$ cat src/rtl/prefetch_queue.sv
// prefetch_queue
//
// Instruction prefetch buffer between instruction memory and decode. It
// fetches sequential word addresses through a req/ack handshake that
// tolerates wait states. Fetched {pc, inst} pairs are held in a small
// circular buffer, and decode drains them through a valid/ready port. A
// taken branch from execute (redirect) flushes the buffer and restarts
// fetching from the new PC.
//
// Parameters
//   DEPTH       buffer entries (power of two, >= 2)
//   RESET_PC    first fetch address after reset (word aligned)
//
// Ports
//   clk           in   clock, all state on rising edge
//   reset         in   asynchronous, active-low
//   imem_req      out  fetch request
//   imem_addr     out  word-aligned fetch address
//   imem_ack      in   memory accepts request, imem_data valid this cycle
//   imem_data     in   fetched instruction word
//   redirect      in   taken branch/jump pulse from execute
//   redirect_pc   in   new fetch PC (bits [1:0] ignored)
//   out_valid     out  head entry available
//   out_inst      out  head instruction
//   out_pc        out  PC of head instruction
//   out_ready     in   decode consumes head this cycle
//   occupancy     out  entries currently held

module prefetch_queue #(
  parameter int          DEPTH    = 4,
  parameter logic [31:0] RESET_PC = 32'h0000_0000
) (
  input  logic                       clk,
  input  logic                       reset,
  output logic                       imem_req,
  output logic [31:0]                imem_addr,
  input  logic                       imem_ack,
  input  logic [31:0]                imem_data,
  input  logic                       redirect,
  input  logic [31:0]                redirect_pc,
  output logic                       out_valid,
  output logic [31:0]                out_inst,
  output logic [31:0]                out_pc,
  input  logic                       out_ready,
  output logic [$clog2(DEPTH+1)-1:0] occupancy
);

  localparam int PTR_W = $clog2(DEPTH);
  localparam int CNT_W = $clog2(DEPTH+1);

  localparam logic [CNT_W-1:0] CNT_FULL = CNT_W'(DEPTH);
  localparam logic [CNT_W-1:0] CNT_ONE  = CNT_W'(1);
  localparam logic [PTR_W-1:0] PTR_ONE  = PTR_W'(1);

  logic [31:0]      fetch_pc;
  logic [PTR_W-1:0] rd_ptr;
  logic [PTR_W-1:0] wr_ptr;
  logic [CNT_W-1:0] count;
  logic             reset_seen;

  logic [31:0]      mem_pc   [DEPTH];
  logic [31:0]      mem_inst [DEPTH];

  logic             push;
  logic             pop;
  logic [31:0]      redirect_target;

  // Request is held off until one clock edge has been seen out of reset,
  // so imem_req is low for the whole time reset is asserted. Full is judged
  // on the registered count only: a pop this cycle does not free a slot
  // for a fetch until the next cycle.
  assign imem_req  = reset_seen && (count < CNT_FULL) && !redirect;
  assign imem_addr = fetch_pc;

  assign out_valid = (count != '0);
  assign out_pc    = mem_pc[rd_ptr];
  assign out_inst  = mem_inst[rd_ptr];
  assign occupancy = count;

  // imem_req is already low during redirect, so push can never collide
  // with a flush. Pops during redirect are squashed.
  assign push = imem_req && imem_ack;
  assign pop  = out_valid && out_ready && !redirect;

  assign redirect_target = redirect_pc & 32'hFFFF_FFFC;

  always_ff @(posedge clk or negedge reset) begin
    if (!reset) begin
      reset_seen <= 1'b0;
    end else begin
      reset_seen <= 1'b1;
    end
  end

  always_ff @(posedge clk or negedge reset) begin
    if (!reset) begin
      fetch_pc <= RESET_PC;
      rd_ptr   <= '0;
      wr_ptr   <= '0;
      count    <= '0;
    end else if (redirect) begin
      fetch_pc <= redirect_target;
      rd_ptr   <= '0;
      wr_ptr   <= '0;
      count    <= '0;
    end else begin
      if (push) begin
        wr_ptr   <= wr_ptr + PTR_ONE;
        fetch_pc <= fetch_pc + 32'd4;
      end
      if (pop) begin
        rd_ptr <= rd_ptr + PTR_ONE;
      end
      case ({push, pop})
        2'b10:   count <= count + CNT_ONE;
        2'b01:   count <= count - CNT_ONE;
        default: count <= count;
      endcase
    end
  end

  // Storage has no reset; entries are only read when count says they hold
  // valid data.
  always_ff @(posedge clk) begin
    if (push) begin
      mem_pc[wr_ptr]   <= fetch_pc;
      mem_inst[wr_ptr] <= imem_data;
    end
  end

endmodule
$ cat config.mk
export PLATFORM = asap7
export DESIGN_NAME = prefetch_queue
export DESIGN_NICKNAME = d
export VERILOG_FILES = /design/src/rtl/prefetch_queue.sv
export SDC_FILE = /design/constraint.sdc
export NUM_CORES = 1
export LEC_CHECK = 0
export BUFFER_PORTS_ARGS = -buffer_cell BUFx2_ASAP7_75t_R
export CORE_ASPECT_RATIO = 1.25
export CORE_MARGIN = 1
export CORE_UTILIZATION = 35
export CORNER = BC
export DETAILED_ROUTE_END_ITERATION = 8
export SKIP_LAST_GASP = 1
export SLEW_MARGIN = 40
export SYNTH_ARGS = -nofsm -noshare
export SYNTH_HDL_FRONTEND = slang
export SYNTH_SLANG_ARGS = --single-unit
export TNS_END_PERCENT = 50
$ cat constraint.sdc
# times in ps, capacitances in fF
create_clock -name clk -period 240 [get_ports clk]
set_clock_uncertainty 5 [all_clocks]
set_input_delay 24 -clock clk [delete_from_list [all_inputs] [get_ports clk]]
set_output_delay 24 -clock clk [all_outputs]
set_load 10 [all_outputs]
After elaboration in Yosys (flattened, before gate mapping)
Memory sizes are Yosys's and may differ from the RTL's.
Index checks and enable logic that the tools add are counted.
{"block": "classes", "add_sub_neg": 5, "magnitude_cmp": 1, "n_eq_ne": 2, "n_mux": 10, "n_reduce_logical": 10}
{"op": "$mux W32", "n": 2}
{"op": "$add A32 B3 Y32 const B", "n": 1}
{"op": "$mux W2", "n": 4}
{"op": "$pmux W3 S2", "n": 1}
{"op": "$reduce_bool A3 Y1", "n": 2}
{"op": "$logic_and A1 B1 Y1", "n": 5}
{"op": "$add A2 B1 Y2 const B", "n": 2}
{"op": "$reduce_bool A2 Y1", "n": 2}
{"op": "$add A3 B1 Y3 const B", "n": 1}
{"op": "$lt A3 B3 Y1 const B", "n": 1}
{"op": "$mux W3", "n": 1}
{"op": "$sub A3 B1 Y3 const B", "n": 1}
{"op": "$eq A2 B1 Y1 const B", "n": 1}
{"op": "$eq A2 B2 Y1 const B", "n": 1}
{"op": "$mux W1", "n": 2}
{"op": "$logic_not A1 Y1", "n": 1}
{"block": "word_totals", "reg_bits": 40, "ramBits": 256, "input_bits": 69, "out_inout_bits": 101, "elab_cells": 35, "mem_count": 2}
{"memory": "mem_inst", "depth": 4, "width": 32, "rd": 1, "rd_clocked_by_memory_dff": 0, "write_ports": 1, "line": "62", "rtl": "logic [31:0] mem_inst [DEPTH];"}
{"memory": "mem_pc", "depth": 4, "width": 32, "rd": 1, "rd_clocked_by_memory_dff": 0, "write_ports": 1, "line": "61", "rtl": "logic [31:0] mem_pc [DEPTH];"}

Depth between registers and ports, before layout
Gate-level depths: netlist (run 1).
{"block": "depth", "depth_word": 7, "ltp_mapped": 8, "mapped_depth_nobuf": 5}

Least setup slack after synthesis (run 1)
No wires, ideal clock.
{"block": "synth_timing", "kind": "reg2reg", "startpoint": "reg count[2], in the netlist occupancy[2]", "endpoint": "mem mem_pc[1][31]", "arrival_ps": 237.4, "path_slack_ps": -17.7, "stages_incl_launch_ff": 9, "n_path_buf": 3, "period_less_slack_ps": 257.7, "path_cell_list": "DFFASRHQNx1 -> INVx1 -> OR4x1 -> BUFx2 -> OR3x1 -> BUFx2 -> BUFx2 -> NAND2x1 -> OA21x2"}
{"block": "synth_between", "elab_chain_cells": 6}
{"element": "from (decl)", "line": "58", "rtl": "logic [CNT_W-1:0] count;"}
{"element": "from (signal assigned)", "line": "115", "rtl": "2'b10: count <= count + CNT_ONE;"}
{"element": "from (signal assigned)", "line": "116", "rtl": "2'b01: count <= count - CNT_ONE;"}
{"element": "from (signal assigned)", "line": "117", "rtl": "default: count <= count;"}
{"element": "$lt A3 B3 Y1", "line": "72", "rtl": "assign imem_req = reset_seen && (count < CNT_FULL) && !redirect;"}
{"element": "$logic_and A1 B1 Y1 (2 in series)", "line": "72"}
{"element": "$logic_and A1 B1 Y1", "line": "82", "rtl": "assign push = imem_req && imem_ack;"}
{"element": "$mux W1", "line": "125", "rtl": "if (push) begin"}
{"element": "$mux W1 (not written as such)", "line": "126", "rtl": "mem_pc[wr_ptr] <= fetch_pc;"}
{"element": "to (decl)", "line": "61"}
No other way between the ends.

Worst setup path in the final report (run 1)
{"block": "layout_timing", "startpoint": "reg rd_ptr[0]", "endpoint": "out out_pc[17]"}
{"block": "layout_between", "elab_chain_cells": 1}
{"element": "from (decl)", "line": "56", "rtl": "logic [PTR_W-1:0] rd_ptr;"}
{"element": "from (signal assigned)", "line": "112", "rtl": "rd_ptr <= rd_ptr + PTR_ONE;"}
{"element": "$mem_v2 Z4 W32"}
{"element": "to (decl)", "line": "43", "rtl": "output logic [31:0] out_pc,"}
No other way between the ends.

==> results of run 1 <==
[layout make-up]
type	count	area (sq um)
well taps	196	5.72
fillers	2725	313
inverters	170	7.49
flip-flops and latches	286	86.7
repair buffers	493	45.4
multi-input cells	989	93.5
tie cells	43	1.88
clock inverters	6	0.598
clock buffers	23	5.74
[worst max-delay path: stages, from the launching register on]
cell and delay [ps]:
DFFASRHQNx1_ASAP7_75t_R 48, BUFx6f_ASAP7_75t_R 19, BUFx12f_ASAP7_75t_R 15, BUFx12f_ASAP7_75t_R 15, NAND2x1_ASAP7_75t_R 7, OA211x2_ASAP7_75t_R 25, AO21x1_ASAP7_75t_R 20, BUFx6f_ASAP7_75t_R 18
[worst paths after layout]
kind	startpoint	endpoint	slack (ps)	cells after the start
setup / recovery	rd_ptr[0]	out_pc[17]	-36	7
hold / removal	imem_data[26]	mem_inst[2][26]	5	5
setup reg to reg	imem_addr[3]	imem_addr[25]	-1	8
hold reg to reg	mem_inst[3][21]	mem_inst[3][21]	40	2
max in group asynchronous	reset	rd_ptr[1]	190	4
min in group asynchronous	reset	imem_addr[8]	8	4
[power breakdown]
| group | total, uW | internal (uW) | leakage [uW] | switching, uW |
|---|---|---|---|---|
| sequential | 2460 | 2240 | 0.0413 | 218 |
| combinational | 3000 | 1390 | 0.117 | 1600 |
| clock | 1340 | 679 | 0.00608 | 665 |
| total | 6800 | 4320 | 0.164 | 2490 |
[logic make-up after synthesis]
logic type             share of synthesized area (%)
flip-flops                                      44.0
other                                         0.0443
AO/OA/AOI/OAI                                   25.7
buffers and inverters                           8.79
XOR/XNOR                                       0.407
AND/OR/NAND/NOR                                 21.1
[placed cells by master, fill, tap and decap left out, types with 3 or more instances in the layout]
master and count:
OR2x2_ASAP7_75t_R 19, BUFx3_ASAP7_75t_R 54, AND3x1_ASAP7_75t_R 8, AND2x2_ASAP7_75t_R 72, INVx1_ASAP7_75t_R 167, OR3x1_ASAP7_75t_R 18
BUFx2_ASAP7_75t_R 334, NAND2x2_ASAP7_75t_R 5, AO21x1_ASAP7_75t_R 285, AO32x1_ASAP7_75t_R 13, BUFx8_ASAP7_75t_R 3, AND4x1_ASAP7_75t_R 3
AND3x2_ASAP7_75t_R 4, OA21x2_ASAP7_75t_R 125, INVx2_ASAP7_75t_R 3, BUFx6f_ASAP7_75t_R 75, OA211x2_ASAP7_75t_R 63, AO22x1_ASAP7_75t_R 4
NOR3x1_ASAP7_75t_R 4, BUFx12f_ASAP7_75t_R 12, TIELOx1_ASAP7_75t_R 4, OR5x1_ASAP7_75t_R 3, TIEHIx1_ASAP7_75t_R 39, XNOR2x2_ASAP7_75t_R 5
AO221x1_ASAP7_75t_R 7, BUFx16f_ASAP7_75t_R 14, NOR2x1_ASAP7_75t_R 133, NAND2x1_ASAP7_75t_R 180, AOI21x1_ASAP7_75t_R 4, BUFx4f_ASAP7_75t_R 20
DFFHQNx1_ASAP7_75t_R 248, DFFASRHQNx1_ASAP7_75t_R 38, OR3x2_ASAP7_75t_R 4, OAI21x1_ASAP7_75t_R 8, OR4x1_ASAP7_75t_R 13
[per-stage QoR]
stage                     std cells  power (uW)  setup WS [ps]
after floorplan                1621        4480         -0.281
after global placement         1921        4900           8.45
after detailed placement       1921        4920           7.74
after CTS                      2198        6720          -39.5
after global routing           2206        6990          -45.7
final                          2206        6800          -36.4
[metal layers]
metal  track usage [%]  part of all wire, %
M6                   0                    0
M7                   0                    0
M3                18.4                   50
M5                1.12                  1.5
M4                2.22                  8.8
M2                19.9                   39
[state kept, by name, summed over array words and instances (netlist names)]
signal and count:
occupancy 3, wr_ptr 2, mem_pc 120, mem_inst 128, rd_ptr 2, reset_seen 1
imem_addr 30
[cells in the mapped netlist]
cell and n:
NOR3x1_ASAP7_75t_R 4, OR3x2_ASAP7_75t_R 2, DFFASRHQNx1_ASAP7_75t_R 38, NAND3x1_ASAP7_75t_R 1
OA21x2_ASAP7_75t_R 125, AO222x2_ASAP7_75t_R 2, AND3x1_ASAP7_75t_R 12, AO221x1_ASAP7_75t_R 7
AO21x1_ASAP7_75t_R 286, AOI211x1_ASAP7_75t_R 1, OR4x1_ASAP7_75t_R 13, BUFx3_ASAP7_75t_R 4
AOI21x1_ASAP7_75t_R 4, NAND2x1_ASAP7_75t_R 185, TIEHIx1_ASAP7_75t_R 1, OR3x1_ASAP7_75t_R 20
NOR2x1_ASAP7_75t_R 133, AO32x1_ASAP7_75t_R 13, OAI22x1_ASAP7_75t_R 1, AOI221x1_ASAP7_75t_R 1
XNOR2x2_ASAP7_75t_R 5, AND4x1_ASAP7_75t_R 3, DFFHQNx1_ASAP7_75t_R 248, AO22x1_ASAP7_75t_R 4
AO221x2_ASAP7_75t_R 1, INVx1_ASAP7_75t_R 170, AND2x2_ASAP7_75t_R 72, OR4x2_ASAP7_75t_R 1
OR5x1_ASAP7_75t_R 3, OR2x2_ASAP7_75t_R 19, OA211x2_ASAP7_75t_R 63, TIELOx1_ASAP7_75t_R 1
OAI21x1_ASAP7_75t_R 8, BUFx2_ASAP7_75t_R 127, BUFx6f_ASAP7_75t_R 2
[what timing repair did]
action	in CTS	in global routing
setup endpoints to repair	62	75
gates resized for setup	165	59
hold endpoints to repair	201	0
hold buffers	226	0
pin swaps	2	5
cloned	13	8
setup buffers	9	2
==> out/results.txt, run 1 <==
Input and output buffers added on the ports amount to 163. Via count of the first global-routing pass: 14.0k. Along the worst path, the maximum fanout reaches 8. The total count of max-transition violations in the final report came out at 0.

IR analysis of the VDD net gives a maximum drop of 11,800 uV. In this run the cell area of the synthesized design comes to 197 sq um. The area growth from synthesis to layout is 25.3%. By area the synthesized netlist is led by DFFHQNx1_ASAP7_75t_R, AO21x1_ASAP7_75t_R, NAND2x1_ASAP7_75t_R. The run gives 8.61% as the global-route usage over all layers. The tools report the total number of placement rows as 98.

The number of design-rule violations left by the first detailed-router iteration came out at 277. Measured on the finished design, the core utilization comes to 44.1%. For the number of optimization iterations in the first detailed-route pass, the log shows 4.

The analysis attributes to cell leakage a power of 0.164 uW. The post-route fraction of the period consumed by the critical path is 115%. The die covers 663 sq um. No sink is reached through more buffers than the 3 on the longest clock path. The run gives -36.4 ps as the final worst setup slack.

Wire segments on M3 add up to 2440 microns in the final route. The largest net degree at the start of global routing was 65. Area inside the core boundary: 560 sq um. STA classifies the critical path startpoint as a flop. The placed instances occupy a cell area of 215 sq um. For this run, the register share of the synthesized area comes to 44.0%. The type of the most critical hold path is input pin to flop. The checks that failed: negative setup slack.

The leading area contributor after synthesis was DFFHQNx1_ASAP7_75t_R. The wire length of the first global-routing pass is 7420 microns, and the arrival time of data at the critical path endpoint is 247 ps. Hold is met by 4.52 ps.

The total CTS buffers came out at 17. The worst pin sits at a relative slew slack of 60.0%. The clock slew seen by the registers of the worst setup and hold paths works out to 13 ps. The total global routing overflow came out at 0.

The top-area cell type share of the netlist area was 36.7%; the clock insertion delay at the later pin of the skew report was 66 ps. The weighted congestion reported at the end of routability-driven placement came out at 0.537. In this run the power density over the cells is 27,500 mW/mm^2. The tools report the total number of yosys warnings as 1.

Data on the critical path is required at its endpoint by 211 ps. The number of nets with antenna violations after detailed routing is 0. In the routed layout, each cell is associated on average with a via count of 6.77. The final routed wire length divided by cell count was 2.20 microns; the DRC violation count after routing was 0. CTS placed an instance of BUFx8_ASAP7_75t_R at the clock tree root. TritonCTS built the clock tree. A synthesized cell averages 0.125 sq um. Based on the critical path, the design can be clocked at up to 3620 MHz. For this design the top-level I/O count stands at 170. The fraction of final layout cells sized beyond drive strength 1 came out at 41.1%.

For the number of levels in the clock H-tree, the log shows 1. Antenna diode count: 0. The max-capacitance violation count is 0, and the final period demand of the worst path is 276 ps. The tools report the aggregate routed wire length as 4840 microns.

The run gives 247 sq um as the post-route standard cell area excluding fillers. From bottom edge to top edge, the die measures 28.5 microns. Setup repair after global routing could not meet its margin everywhere.

For the clock sink total, the log shows 286. The distinct cell type count of the synthesized netlist was 35. The final route contains 14.9k vias. In this run the horizontal extent of the chip is 23.2 microns. For the setup violation total in the final timing report, the log shows 63. The endpoint class of the critical path was an output pin. The run finished, with violations left. The final net count was 2,069; the register bit total from synthesis was 286. For this block, wires on M2 add up to 1900 microns. Setup total negative slack on the finished layout was measured at -1912 ps. Category of the critical setup timing path: flop to output pin.

The half-perimeter wire length after placement is 3050 microns, and the hold violation total from the final report is 0. The initial core utilization is 35.2%. At the pin with the least slew margin, the transition time is 128 ps. The cell count after synthesis came out at 1,580. The run gives 427 microns as the total M4 wirelength after detailed routing.
Power figures use the tool's default switching activity.
==> inputs of run 2 (changes only) <==
Settings changed: REMOVE_ABC_BUFFERS from default to 1.
Clock period 240 ps to 310 ps, I/O delays scaled along.
==> run 2 against run 1 <==
  * The flow now finishes without violations
  * Via count decreased by 4.3%
  * Wire length decreased by 7.1%
  * Sequential cell count unchanged
  * Final cell count decreased by 4.1%
  * Critical path depth decreased by 2
  * Critical path type unchanged
  * Critical endpoint is now out_pc[23]
  * Largest cell class unchanged
==> out/results.txt, run 2 (synthesis results as in run 1) <==
The run finished with clean final reports. The number of buffer cells added on primary ports was 163 (unchanged); the final net count was 1,979 (was 2,069). Number of cells in the finished layout apart from fillers: 2,116 (was 2,206).

The run gives 0 (unchanged) as the total count of max-transition violations in the final report. The chip width was 23.2 microns (unchanged); the clock insertion delay at the later pin of the skew report was 68 ps (was 66 ps). The tools report the launching element type of the critical path as a flop (unchanged). The category of the critical setup timing path was flop to output pin (unchanged). The combinational fraction of design power is 38.9% (was 44.0%), and the number of instances on the worst hold path is 4 (was 5). The run gives 347 microns (was 427 microns) as the total M4 wirelength after detailed routing.

The startpoint of the worst register-to-register path is imem_addr[4] (was imem_addr[3]). The sequential power share is 39.4% (was 36.2%), and the final period demand of the worst path is 304 ps. The wire length of the first global-routing pass was 7000 microns (was 7420 microns). Critical path, cell by cell: BUFx6f > BUFx12f > OA211x2 > AO21x1 > BUFx2 (was BUFx6f > BUFx12f > BUFx12f > NAND2x1 > OA211x2 > AO21x1 > BUFx6f). The type of the most critical hold path was input pin to flop (unchanged). The detailed-route vias per instance was 6.76 (was 6.77); the area inside the core boundary was 560 sq um (unchanged). The power per unit of standard cell area is 21,000 mW/mm^2 (was 27,500 mW/mm^2), and the clock slew seen by the registers of the worst setup and hold paths is 14 ps (was 13 ps). The run gives 292 (was 277) as the number of design-rule violations left by the first detailed-router iteration.

Derived from the worst setup path, the maximum achievable clock frequency is 3290 MHz. Endpoint of the worst hold path: occupancy[2] (was mem_inst[2][26]). The tools report the antenna diode count as 0 (unchanged). Setup repair after global routing could not meet its margin everywhere. The number of levels in the clock H-tree is 1 (unchanged). The logs give 14.3k (was 14.9k) for the number of vias after detailed routing and 232 sq um (was 247 sq um) for the post-route standard cell area excluding fillers. The logs give 98 (unchanged) for the total number of placement rows and 3 (unchanged) for the maximum buffer depth of the clock tree. Endpoint of the most critical register-to-register path: imem_addr[20] (was imem_addr[25]).

Post-CTS repair timing setup buffer count: 0 (was 9). The die footprint is 663 sq um (unchanged), and the via count of the first global-routing pass is 13.5k (was 14.0k). The tools report the register-to-register path setup slack as 42 ps (was -1 ps). TritonCTS built the clock tree. The logs give 0 (unchanged) for the number of nets with antenna violations after detailed routing and 0.524 (was 0.537) for the weighted congestion reported at the end of routability-driven placement. Largest net degree at the start of global routing: 65 (unchanged). The most frequent standard cell in the layout excluding fill and tap cells was BUFx2_ASAP7_75t_R (unchanged). The M2 routed wirelength after detailed routing was 1820 microns (was 1900 microns); the number of flip-flops in the largest register was 128 (unchanged). Highest ir drop seen on vdd: 8360 uV (was 11,800 uV).

The max-capacitance violation count was 0 (unchanged). The largest incremental delay on the critical path works out to 46 ps (was 48 ps). For the switching power total, the log shows 1830 uW (was 2490 uW). The post-route fraction of the period consumed by the critical path came out at 98.1%. The transition time at the pin with the least slew margin was 160 ps (was 128 ps). The fraction of final layout cells sized beyond drive strength 1 was 38.0% (was 41.1%); the hold violation total from the final report was 0 (unchanged). The global-route usage over all layers is 8.04% (was 8.61%), and the area added between synthesis and finish is 17.9% (was 25.3%). Cell with the largest stage delay on the worst path: DFFASRHQNx1_ASAP7_75t_R (unchanged). The vertical die dimension came out at 28.5 microns (unchanged). The tools report the half-perimeter wire length after placement as 2950 microns (was 3050 microns).

The cell count of the worst reg-to-reg path works out to 6 (was 8). The library cell used as clock root buffer is BUFx8_ASAP7_75t_R (unchanged). For the arrival time of data at the critical path endpoint, the log shows 268 ps (was 247 ps). Commonest non-fill, non-tap cells in the layout: BUFx2_ASAP7_75t_R, AO21x1_ASAP7_75t_R, DFFHQNx1_ASAP7_75t_R, NAND2x1_ASAP7_75t_R, INVx1_ASAP7_75t_R (unchanged). The worst-case headroom to the max-slew limit is 50.0% (was 60.0%), and the final worst setup slack is 5.79 ps (was -36.4 ps). The leakage power figure is 0.144 uW (was 0.164 uW).

The final design utilization is 41.5% (was 44.1%), and the final routed wire length divided by cell count is 2.13 microns (was 2.20 microns). The clock share of power came out at 21.7% (was 19.8%). The tools report the endpoint class of the critical path as an output pin (unchanged).

The tools report the boundary pin count as 170 (unchanged). The run gives 17 (unchanged) as the total CTS buffers. Register ranked first by flip-flop count: mem_inst (unchanged). The tools report the total global routing overflow as 0 (unchanged). The largest fanout on the critical path came out at 38 (was 8). The post-placement worst setup slack is 54.0 ps (was 7.74 ps), and the setup violation total in the final timing report is 0 (was 63). The run gives 2230 microns (was 2440 microns) as the routed length on M3.

The hold path startpoint was redirect (was imem_data[26]). The tools report the worst hold slack as 2.03 ps (was 4.52 ps). The tools report the placed instance area as 211 sq um (was 215 sq um). The fraction of power spent switching nets is 37.5% (was 36.5%). For the required time of the worst setup path, the log shows 274 ps (was 211 ps). For the initial core utilization, the log shows 35.2% (unchanged). The aggregate routed wire length is 4500 microns (was 4840 microns), and the clock sink total is 286 (unchanged).

The number of cells after detailed placement came out at 1,884 (was 1,921). For the internal power, the log shows 3050 uW (was 4320 uW). The number of optimization iterations in the first detailed-route pass came out at 4 (unchanged). The DRC violation count after routing came out at 0 (unchanged).
run 2: power by group through the flow:
stage | Sequential [uW] | Combinational [uW] | Clock [uW]
3_5_place_dp | 1960 | 1810 | 0
2_1_floorplan | 2030 | 1500 | 0
6_report | 1920 | 1900 | 1060
3_3_place_gp | 1960 | 1800 | 0
4_1_cts | 1920 | 1900 | 1070
5_1_grt | 1940 | 1980 | 1110
run 2: timing repair:
action / in CTS / in global routing
hold buffers: 201 / 2
setup endpoints to repair: 0 / 32
resized for setup: 0 / 6
hold endpoints to repair: 197 / 2
run 2: worst max path at each step:
stage,start,endpoint,slack (ps)
2_1_floorplan,rd_ptr[0],out_inst[19],-504
3_3_place_gp,imem_addr[5],imem_addr[25],55
3_5_place_dp,imem_addr[5],imem_addr[31],54
4_1_cts,rd_ptr[0],out_inst[19],0.09
5_1_grt,rd_ptr[0],out_inst[20],-5
6_report,rd_ptr[0],out_pc[23],6
run 2: area by class of cell:
class | instances | area (sq um)
clock buffer | 22 | 5.83
sequential | 286 | 86.7
timing repair buffer | 403 | 31.0
clock inverter | 7 | 0.656
multi-input combinational | 989 | 93.2
inverter | 170 | 7.46
tie | 43 | 1.88
fill | 2863 | 328
tap | 196 | 5.72
run 2: per-stage QoR:
step                      power (uW)  setup TNS [ps]
after floorplan                 3530          -53211
after global placement          3760               0
after detailed placement        3770               0
after CTS                       4900               0
after global routing            5020           -46.9
final                           4880               0
run 2: layer usage:
metal | vias up | part of all wire [%] | track usage (%)
M7 | - | 0 | 0
M6 | 0 | 0 | 0
M5 | 0 | 2.1 | 1.36
M4 | 97 | 7.7 | 1.87
M3 | 560 | 50 | 17.0
M2 | 7860 | 41 | 18.8
M1 | 5777 | - | -
run 2: critical path: cells and delay by family (launching register included):
kind | cells | cell delay (ps)
buffers and inverters | 3 | 79
flip-flops | 1 | 46
AO/OA/AOI/OAI | 2 | 52
==> inputs of run 3 (changes only) <==
Settings changed: ABC_AREA from default to 1, BUFFER_PORTS_ARGS -buffer_cell BUFx2_ASAP7_75t_R to default, DONT_BUFFER_PORTS from default to 1.
==> run 3 against run 2 <==
  * The run now ends with negative setup slack unresolved
  * Clock power fell by 4%
  * Setup slack worse by 10 ps
  * Sequential power down 2%
  * Register-to-register slack got worse by 21 ps
  * Die area down 1.2%
  * Final area grew 0.23%
==> out/results.txt, run 3 <==
The flow ran to the end, but the final reports show violations. The final reports fail on negative setup slack. The area of the multi-input gates came out at 96.9 sq um (was 93.2 sq um). The arrival time of data at the critical path endpoint came out at 279 ps (was 268 ps).

The clock insertion delay at the later pin of the skew report came out at 67 ps (was 68 ps). Commonest cells in the netlist: NAND2x1_ASAP7_75t_R, AO21x1_ASAP7_75t_R, OA21x2_ASAP7_75t_R (was AO21x1_ASAP7_75t_R, DFFHQNx1_ASAP7_75t_R, NAND2x1_ASAP7_75t_R). The post-placement worst setup slack was 56.7 ps (was 54.0 ps); the clock slew seen by the registers of the worst setup and hold paths was 14 ps (about the same).

The hold violation total from the final report was 0 (unchanged); the number of levels in the clock H-tree was 1 (unchanged). The number of optimization iterations in the first detailed-route pass came out at 4 (unchanged). The register-to-register path setup slack came out at 21 ps (was 42 ps). Global-route usage over all layers: 8.05% (was 8.04%). The weighted congestion reported at the end of routability-driven placement is 0.545 (was 0.524). The run gives 655 sq um (was 663 sq um) as the die footprint. Setup repair after global routing could not meet its margin everywhere.

The detailed-route vias per instance came out at 7.09 (was 6.76). The category of the critical setup timing path was flop to output pin (unchanged). The setup violation total in the final timing report came out at 2 (was 0).

The number of buffer cells added on primary ports is 0 (was 163). The area added between synthesis and finish came out at 19.7% (was 17.9%). The tools report the worst-case headroom to the max-slew limit as 55.7% (was 50.0%).

The M2 routed wirelength after detailed routing is 1780 microns (was 1820 microns). The endpoint of the most critical register-to-register path was mem_inst[2][6] (was imem_addr[20]). The largest fanout on the critical path is 62 (was 38), and the antenna diode count is 0 (unchanged). The highest ir drop seen on vdd was 8850 uV (was 8360 uV); the via count of the first global-routing pass was 13.3k (was 13.5k). Distinct cell type count of the synthesized netlist: 33 (was 35). The sequential power share came out at 40.9% (was 39.4%). The endpoint class of the critical path is an output pin (unchanged). The fraction of power spent switching nets is 34.6% (was 37.5%). The leading area contributor after synthesis was DFFHQNx1_ASAP7_75t_R (unchanged).

The total CTS buffers is 16 (was 17). Total number of yosys warnings: 1 (unchanged). Number of nets with antenna violations after detailed routing: 0 (unchanged). The most common cell in the netlist is NAND2x1_ASAP7_75t_R (was AO21x1_ASAP7_75t_R). The aggregate routed wire length is 4560 microns (was 4500 microns), and the top-area cell type share of the netlist area is 37.2% (was 36.7%).

For the post-route standard cell area excluding fillers, the log shows 233 sq um (was 232 sq um). For the placed instance area, the log shows 203 sq um (was 211 sq um). For the number of vias after detailed routing, the log shows 14.1k (was 14.3k). The vertical die dimension works out to 28.4 microns (was 28.5 microns). The library cell used as clock root buffer is BUFx8_ASAP7_75t_R (unchanged).

The number of flip-flops in the largest register is 128 (unchanged). The run gives 86.7 sq um (unchanged) as the footprint of the flip-flops and latches. For the fmax, the log shows 3180 MHz (was 3290 MHz). The cell that appears most often on the critical path is AO21x1_ASAP7_75t_R.

The fraction of final layout cells sized beyond drive strength 1 was 39.5% (was 38.0%). Synthesized instance count: 1,458 (was 1,580). The total global routing overflow was 0 (unchanged).

For the clock sink total, the log shows 286 (unchanged). Critical path, cell by cell: BUFx6f > BUFx16f > AO21x1 > AO21x1 > NAND2x1 (was BUFx6f > BUFx12f > OA211x2 > AO21x1 > BUFx2). Type of the most critical hold path: input pin to flop (unchanged). Largest delay contributor family on the critical path: flip-flops (was buffers and inverters).

The final design utilization was 42.2% (was 41.5%); the power per unit of standard cell area was 19,700 mW/mm^2 (was 21,000 mW/mm^2). The number of design-rule violations left by the first detailed-router iteration is 193 (was 292). DRC violation count after routing: 0 (unchanged). The final worst setup slack came out at -4.51 ps (was 5.79 ps). Synth area leaders: DFFHQNx1_ASAP7_75t_R, NAND2x1_ASAP7_75t_R, OA21x2_ASAP7_75t_R (was DFFHQNx1_ASAP7_75t_R, AO21x1_ASAP7_75t_R, NAND2x1_ASAP7_75t_R). The async set-reset flop share out of synthesis works out to 13.3% (unchanged). TritonCTS built the clock tree.

The max-capacitance violation count is 0 (unchanged), and the post-route fraction of the period consumed by the critical path is 101% (was 98.1%). Most frequent standard cell in the layout excluding fill and tap cells: NAND2x1_ASAP7_75t_R (was BUFx2_ASAP7_75t_R). The logs give 3 (unchanged) for the maximum buffer depth of the clock tree and 2,644 (was 2,863) for the total of fill cells in the finished design. The total buffers and inverters traversed by the critical path was 2 (was 3); the chip width was 23.1 microns (was 23.2 microns). The cell count of the worst reg-to-reg path is 9 (was 6). The total count of max-transition violations in the final report is 0 (unchanged), and the average cell area after synthesis is 0.133 sq um (was 0.125 sq um). Portion of the post-synthesis area used by sequential elements: 44.6% (was 44.0%). For the total number of placement rows, the log shows 97 (was 98).

The initial core utilization was 35.3% (was 35.2%). The run gives 3.34 ps (was 2.03 ps) as the worst hold slack. Total standard cell area after synthesis: 195 sq um (was 197 sq um). The boundary pin count is 170 (unchanged).

The clock share of power is 22.1% (was 21.7%). Area inside the core boundary: 552 sq um (was 560 sq um). The main flop type after synthesis is DFFHQNx1_ASAP7_75t_R (unchanged). Commonest non-fill, non-tap cells in the layout: NAND2x1_ASAP7_75t_R, BUFx2_ASAP7_75t_R, AO21x1_ASAP7_75t_R, OA21x2_ASAP7_75t_R, DFFHQNx1_ASAP7_75t_R (was BUFx2_ASAP7_75t_R, AO21x1_ASAP7_75t_R, DFFHQNx1_ASAP7_75t_R, NAND2x1_ASAP7_75t_R, INVx1_ASAP7_75t_R). The required time of the worst setup path came out at 274 ps (about the same). The number of instances on the worst hold path was 4 (unchanged); the register bit total from synthesis was 286 (unchanged). The total M4 wirelength after detailed routing is 405 microns (was 347 microns), and the transition time at the pin with the least slew margin is 142 ps (was 160 ps). The routed length on M3 is 2260 microns (was 2230 microns), and the final routed wire length divided by cell count is 2.29 microns (was 2.13 microns).

The final net count was 1,856 (was 1,979). Endpoint of the worst hold path: mem_inst[2][5] (was occupancy[2]). The startpoint of the worst register-to-register path is occupancy[2] (was imem_addr[4]). The largest incremental delay on the critical path works out to 65 ps (was 46 ps).

The launching element type of the critical path was a flop (unchanged). For the largest net degree at the start of global routing, the log shows 125 (was 65). The tools report the internal power as 3010 uW (was 3050 uW). The cell with the largest stage delay on the worst path is DFFASRHQNx1_ASAP7_75t_R (unchanged). Combinational fraction of design power: 36.9% (was 38.9%). The run gives 1590 uW (was 1830 uW) as the switching power total. The half-perimeter wire length after placement came out at 2700 microns (was 2950 microns).

The final period demand of the worst path came out at 315 ps (was 304 ps). Hold path startpoint: imem_data[5] (was redirect). The leakage power figure is 0.147 uW (was 0.144 uW).

The register ranked first by flip-flop count is mem_inst (unchanged). The wire length of the first global-routing pass was 6890 microns (was 7000 microns).
run 3: cell count changes after synthesis, sizes merged, moves of 60 or more:
cell	delta
AND2	-60
OA211	-62
NOR2	-93
INV	-117
OA21	+125
NAND2	+146
run 3: worst max-delay path by stage:
stage | start | end | slack, ps | depth (start not counted)
floorplan | rd_ptr[0] | out_inst[31] | -455 | 4
global placement | occupancy[2] | mem_inst[2][0] | 58 | 7
detailed placement | occupancy[2] | mem_inst[2][0] | 57 | 7
CTS | rd_ptr[0] | out_pc[29] | -1 | 5
global route | rd_ptr[0] | out_pc[4] | -3 | 5
finish | rd_ptr[0] | out_pc[4] | -5 | 5
run 3: worst register-to-register path: stages (launching register included):
cell and delay [ps]:
DFFASRHQNx1_ASAP7_75t_R 60, NAND2x2_ASAP7_75t_R 24, NOR2x2_ASAP7_75t_R 27, NAND2x2_ASAP7_75t_R 14, BUFx2_ASAP7_75t_R 15, NOR2x1_ASAP7_75t_R 12, NAND2x2_ASAP7_75t_R 16, BUFx6f_ASAP7_75t_R 22
OA21x2_ASAP7_75t_R 73, BUFx2_ASAP7_75t_R 13
run 3: metrics by stage:
stage,power [uW],instances,setup TNS [ps]
6_report,4600,1991,-5.76
5_1_grt,4730,1991,-35.3
4_1_cts,4600,1980,-1.29
3_5_place_dp,3460,1660,0
3_3_place_gp,3450,1660,0
2_1_floorplan,3190,1388,-58168
run 3: layout make-up:
type                            instances  share of cell area, %
Clock buffer                           21                   2.37
Sequential cell                       286                   37.2
Tie cell                               43                  0.807
Clock inverter                          7                  0.350
Timing Repair Buffer                  380                   14.2
Inverter                               53                   1.07
Timing Repair inverter                  1                 0.0250
Multi-Input combinational cell       1006                   41.6
Tap cell                              194                   2.43
run 3: logic make-up after synthesis:
logic type / synth area share [%]
AOI/OAI and AO/OA: 29.7
DFF: 44.6
and+or+nand+nor: 19.1
other: 0.0450
xor gates and xnor gates: 0.749
buffers and inverters: 5.80
run 3: layer usage:
layer / vias to the layer above / track usage [%] / share of wire [%]
M3: 669 / 17.3 / 49
M7: - / 0 / 0
M4: 108 / 2.12 / 8.9
M2: 7852 / 18.0 / 39
M6: 0 / 0 / 0
M5: 0 / 1.46 / 2.5
M1: 5486 / - / -
run 3: power groups by stage:
stage / sequential (uW) / combinational (uW) / clock [uW]
floorplan: 1930 / 1250 / 0
global placement: 1920 / 1530 / 0
detailed placement: 1930 / 1530 / 0
CTS: 1880 / 1680 / 1040
global route: 1900 / 1760 / 1070
finish: 1880 / 1700 / 1020
run 3: repair_timing:
action	in CTS	in global routing
resized for setup	3	14
hold buffers	292	6
hold endpoints to repair	203	13
gates cloned	0	3
setup buffers	0	2
endpoints found under the setup margin	31	43
pin swaps	0	12
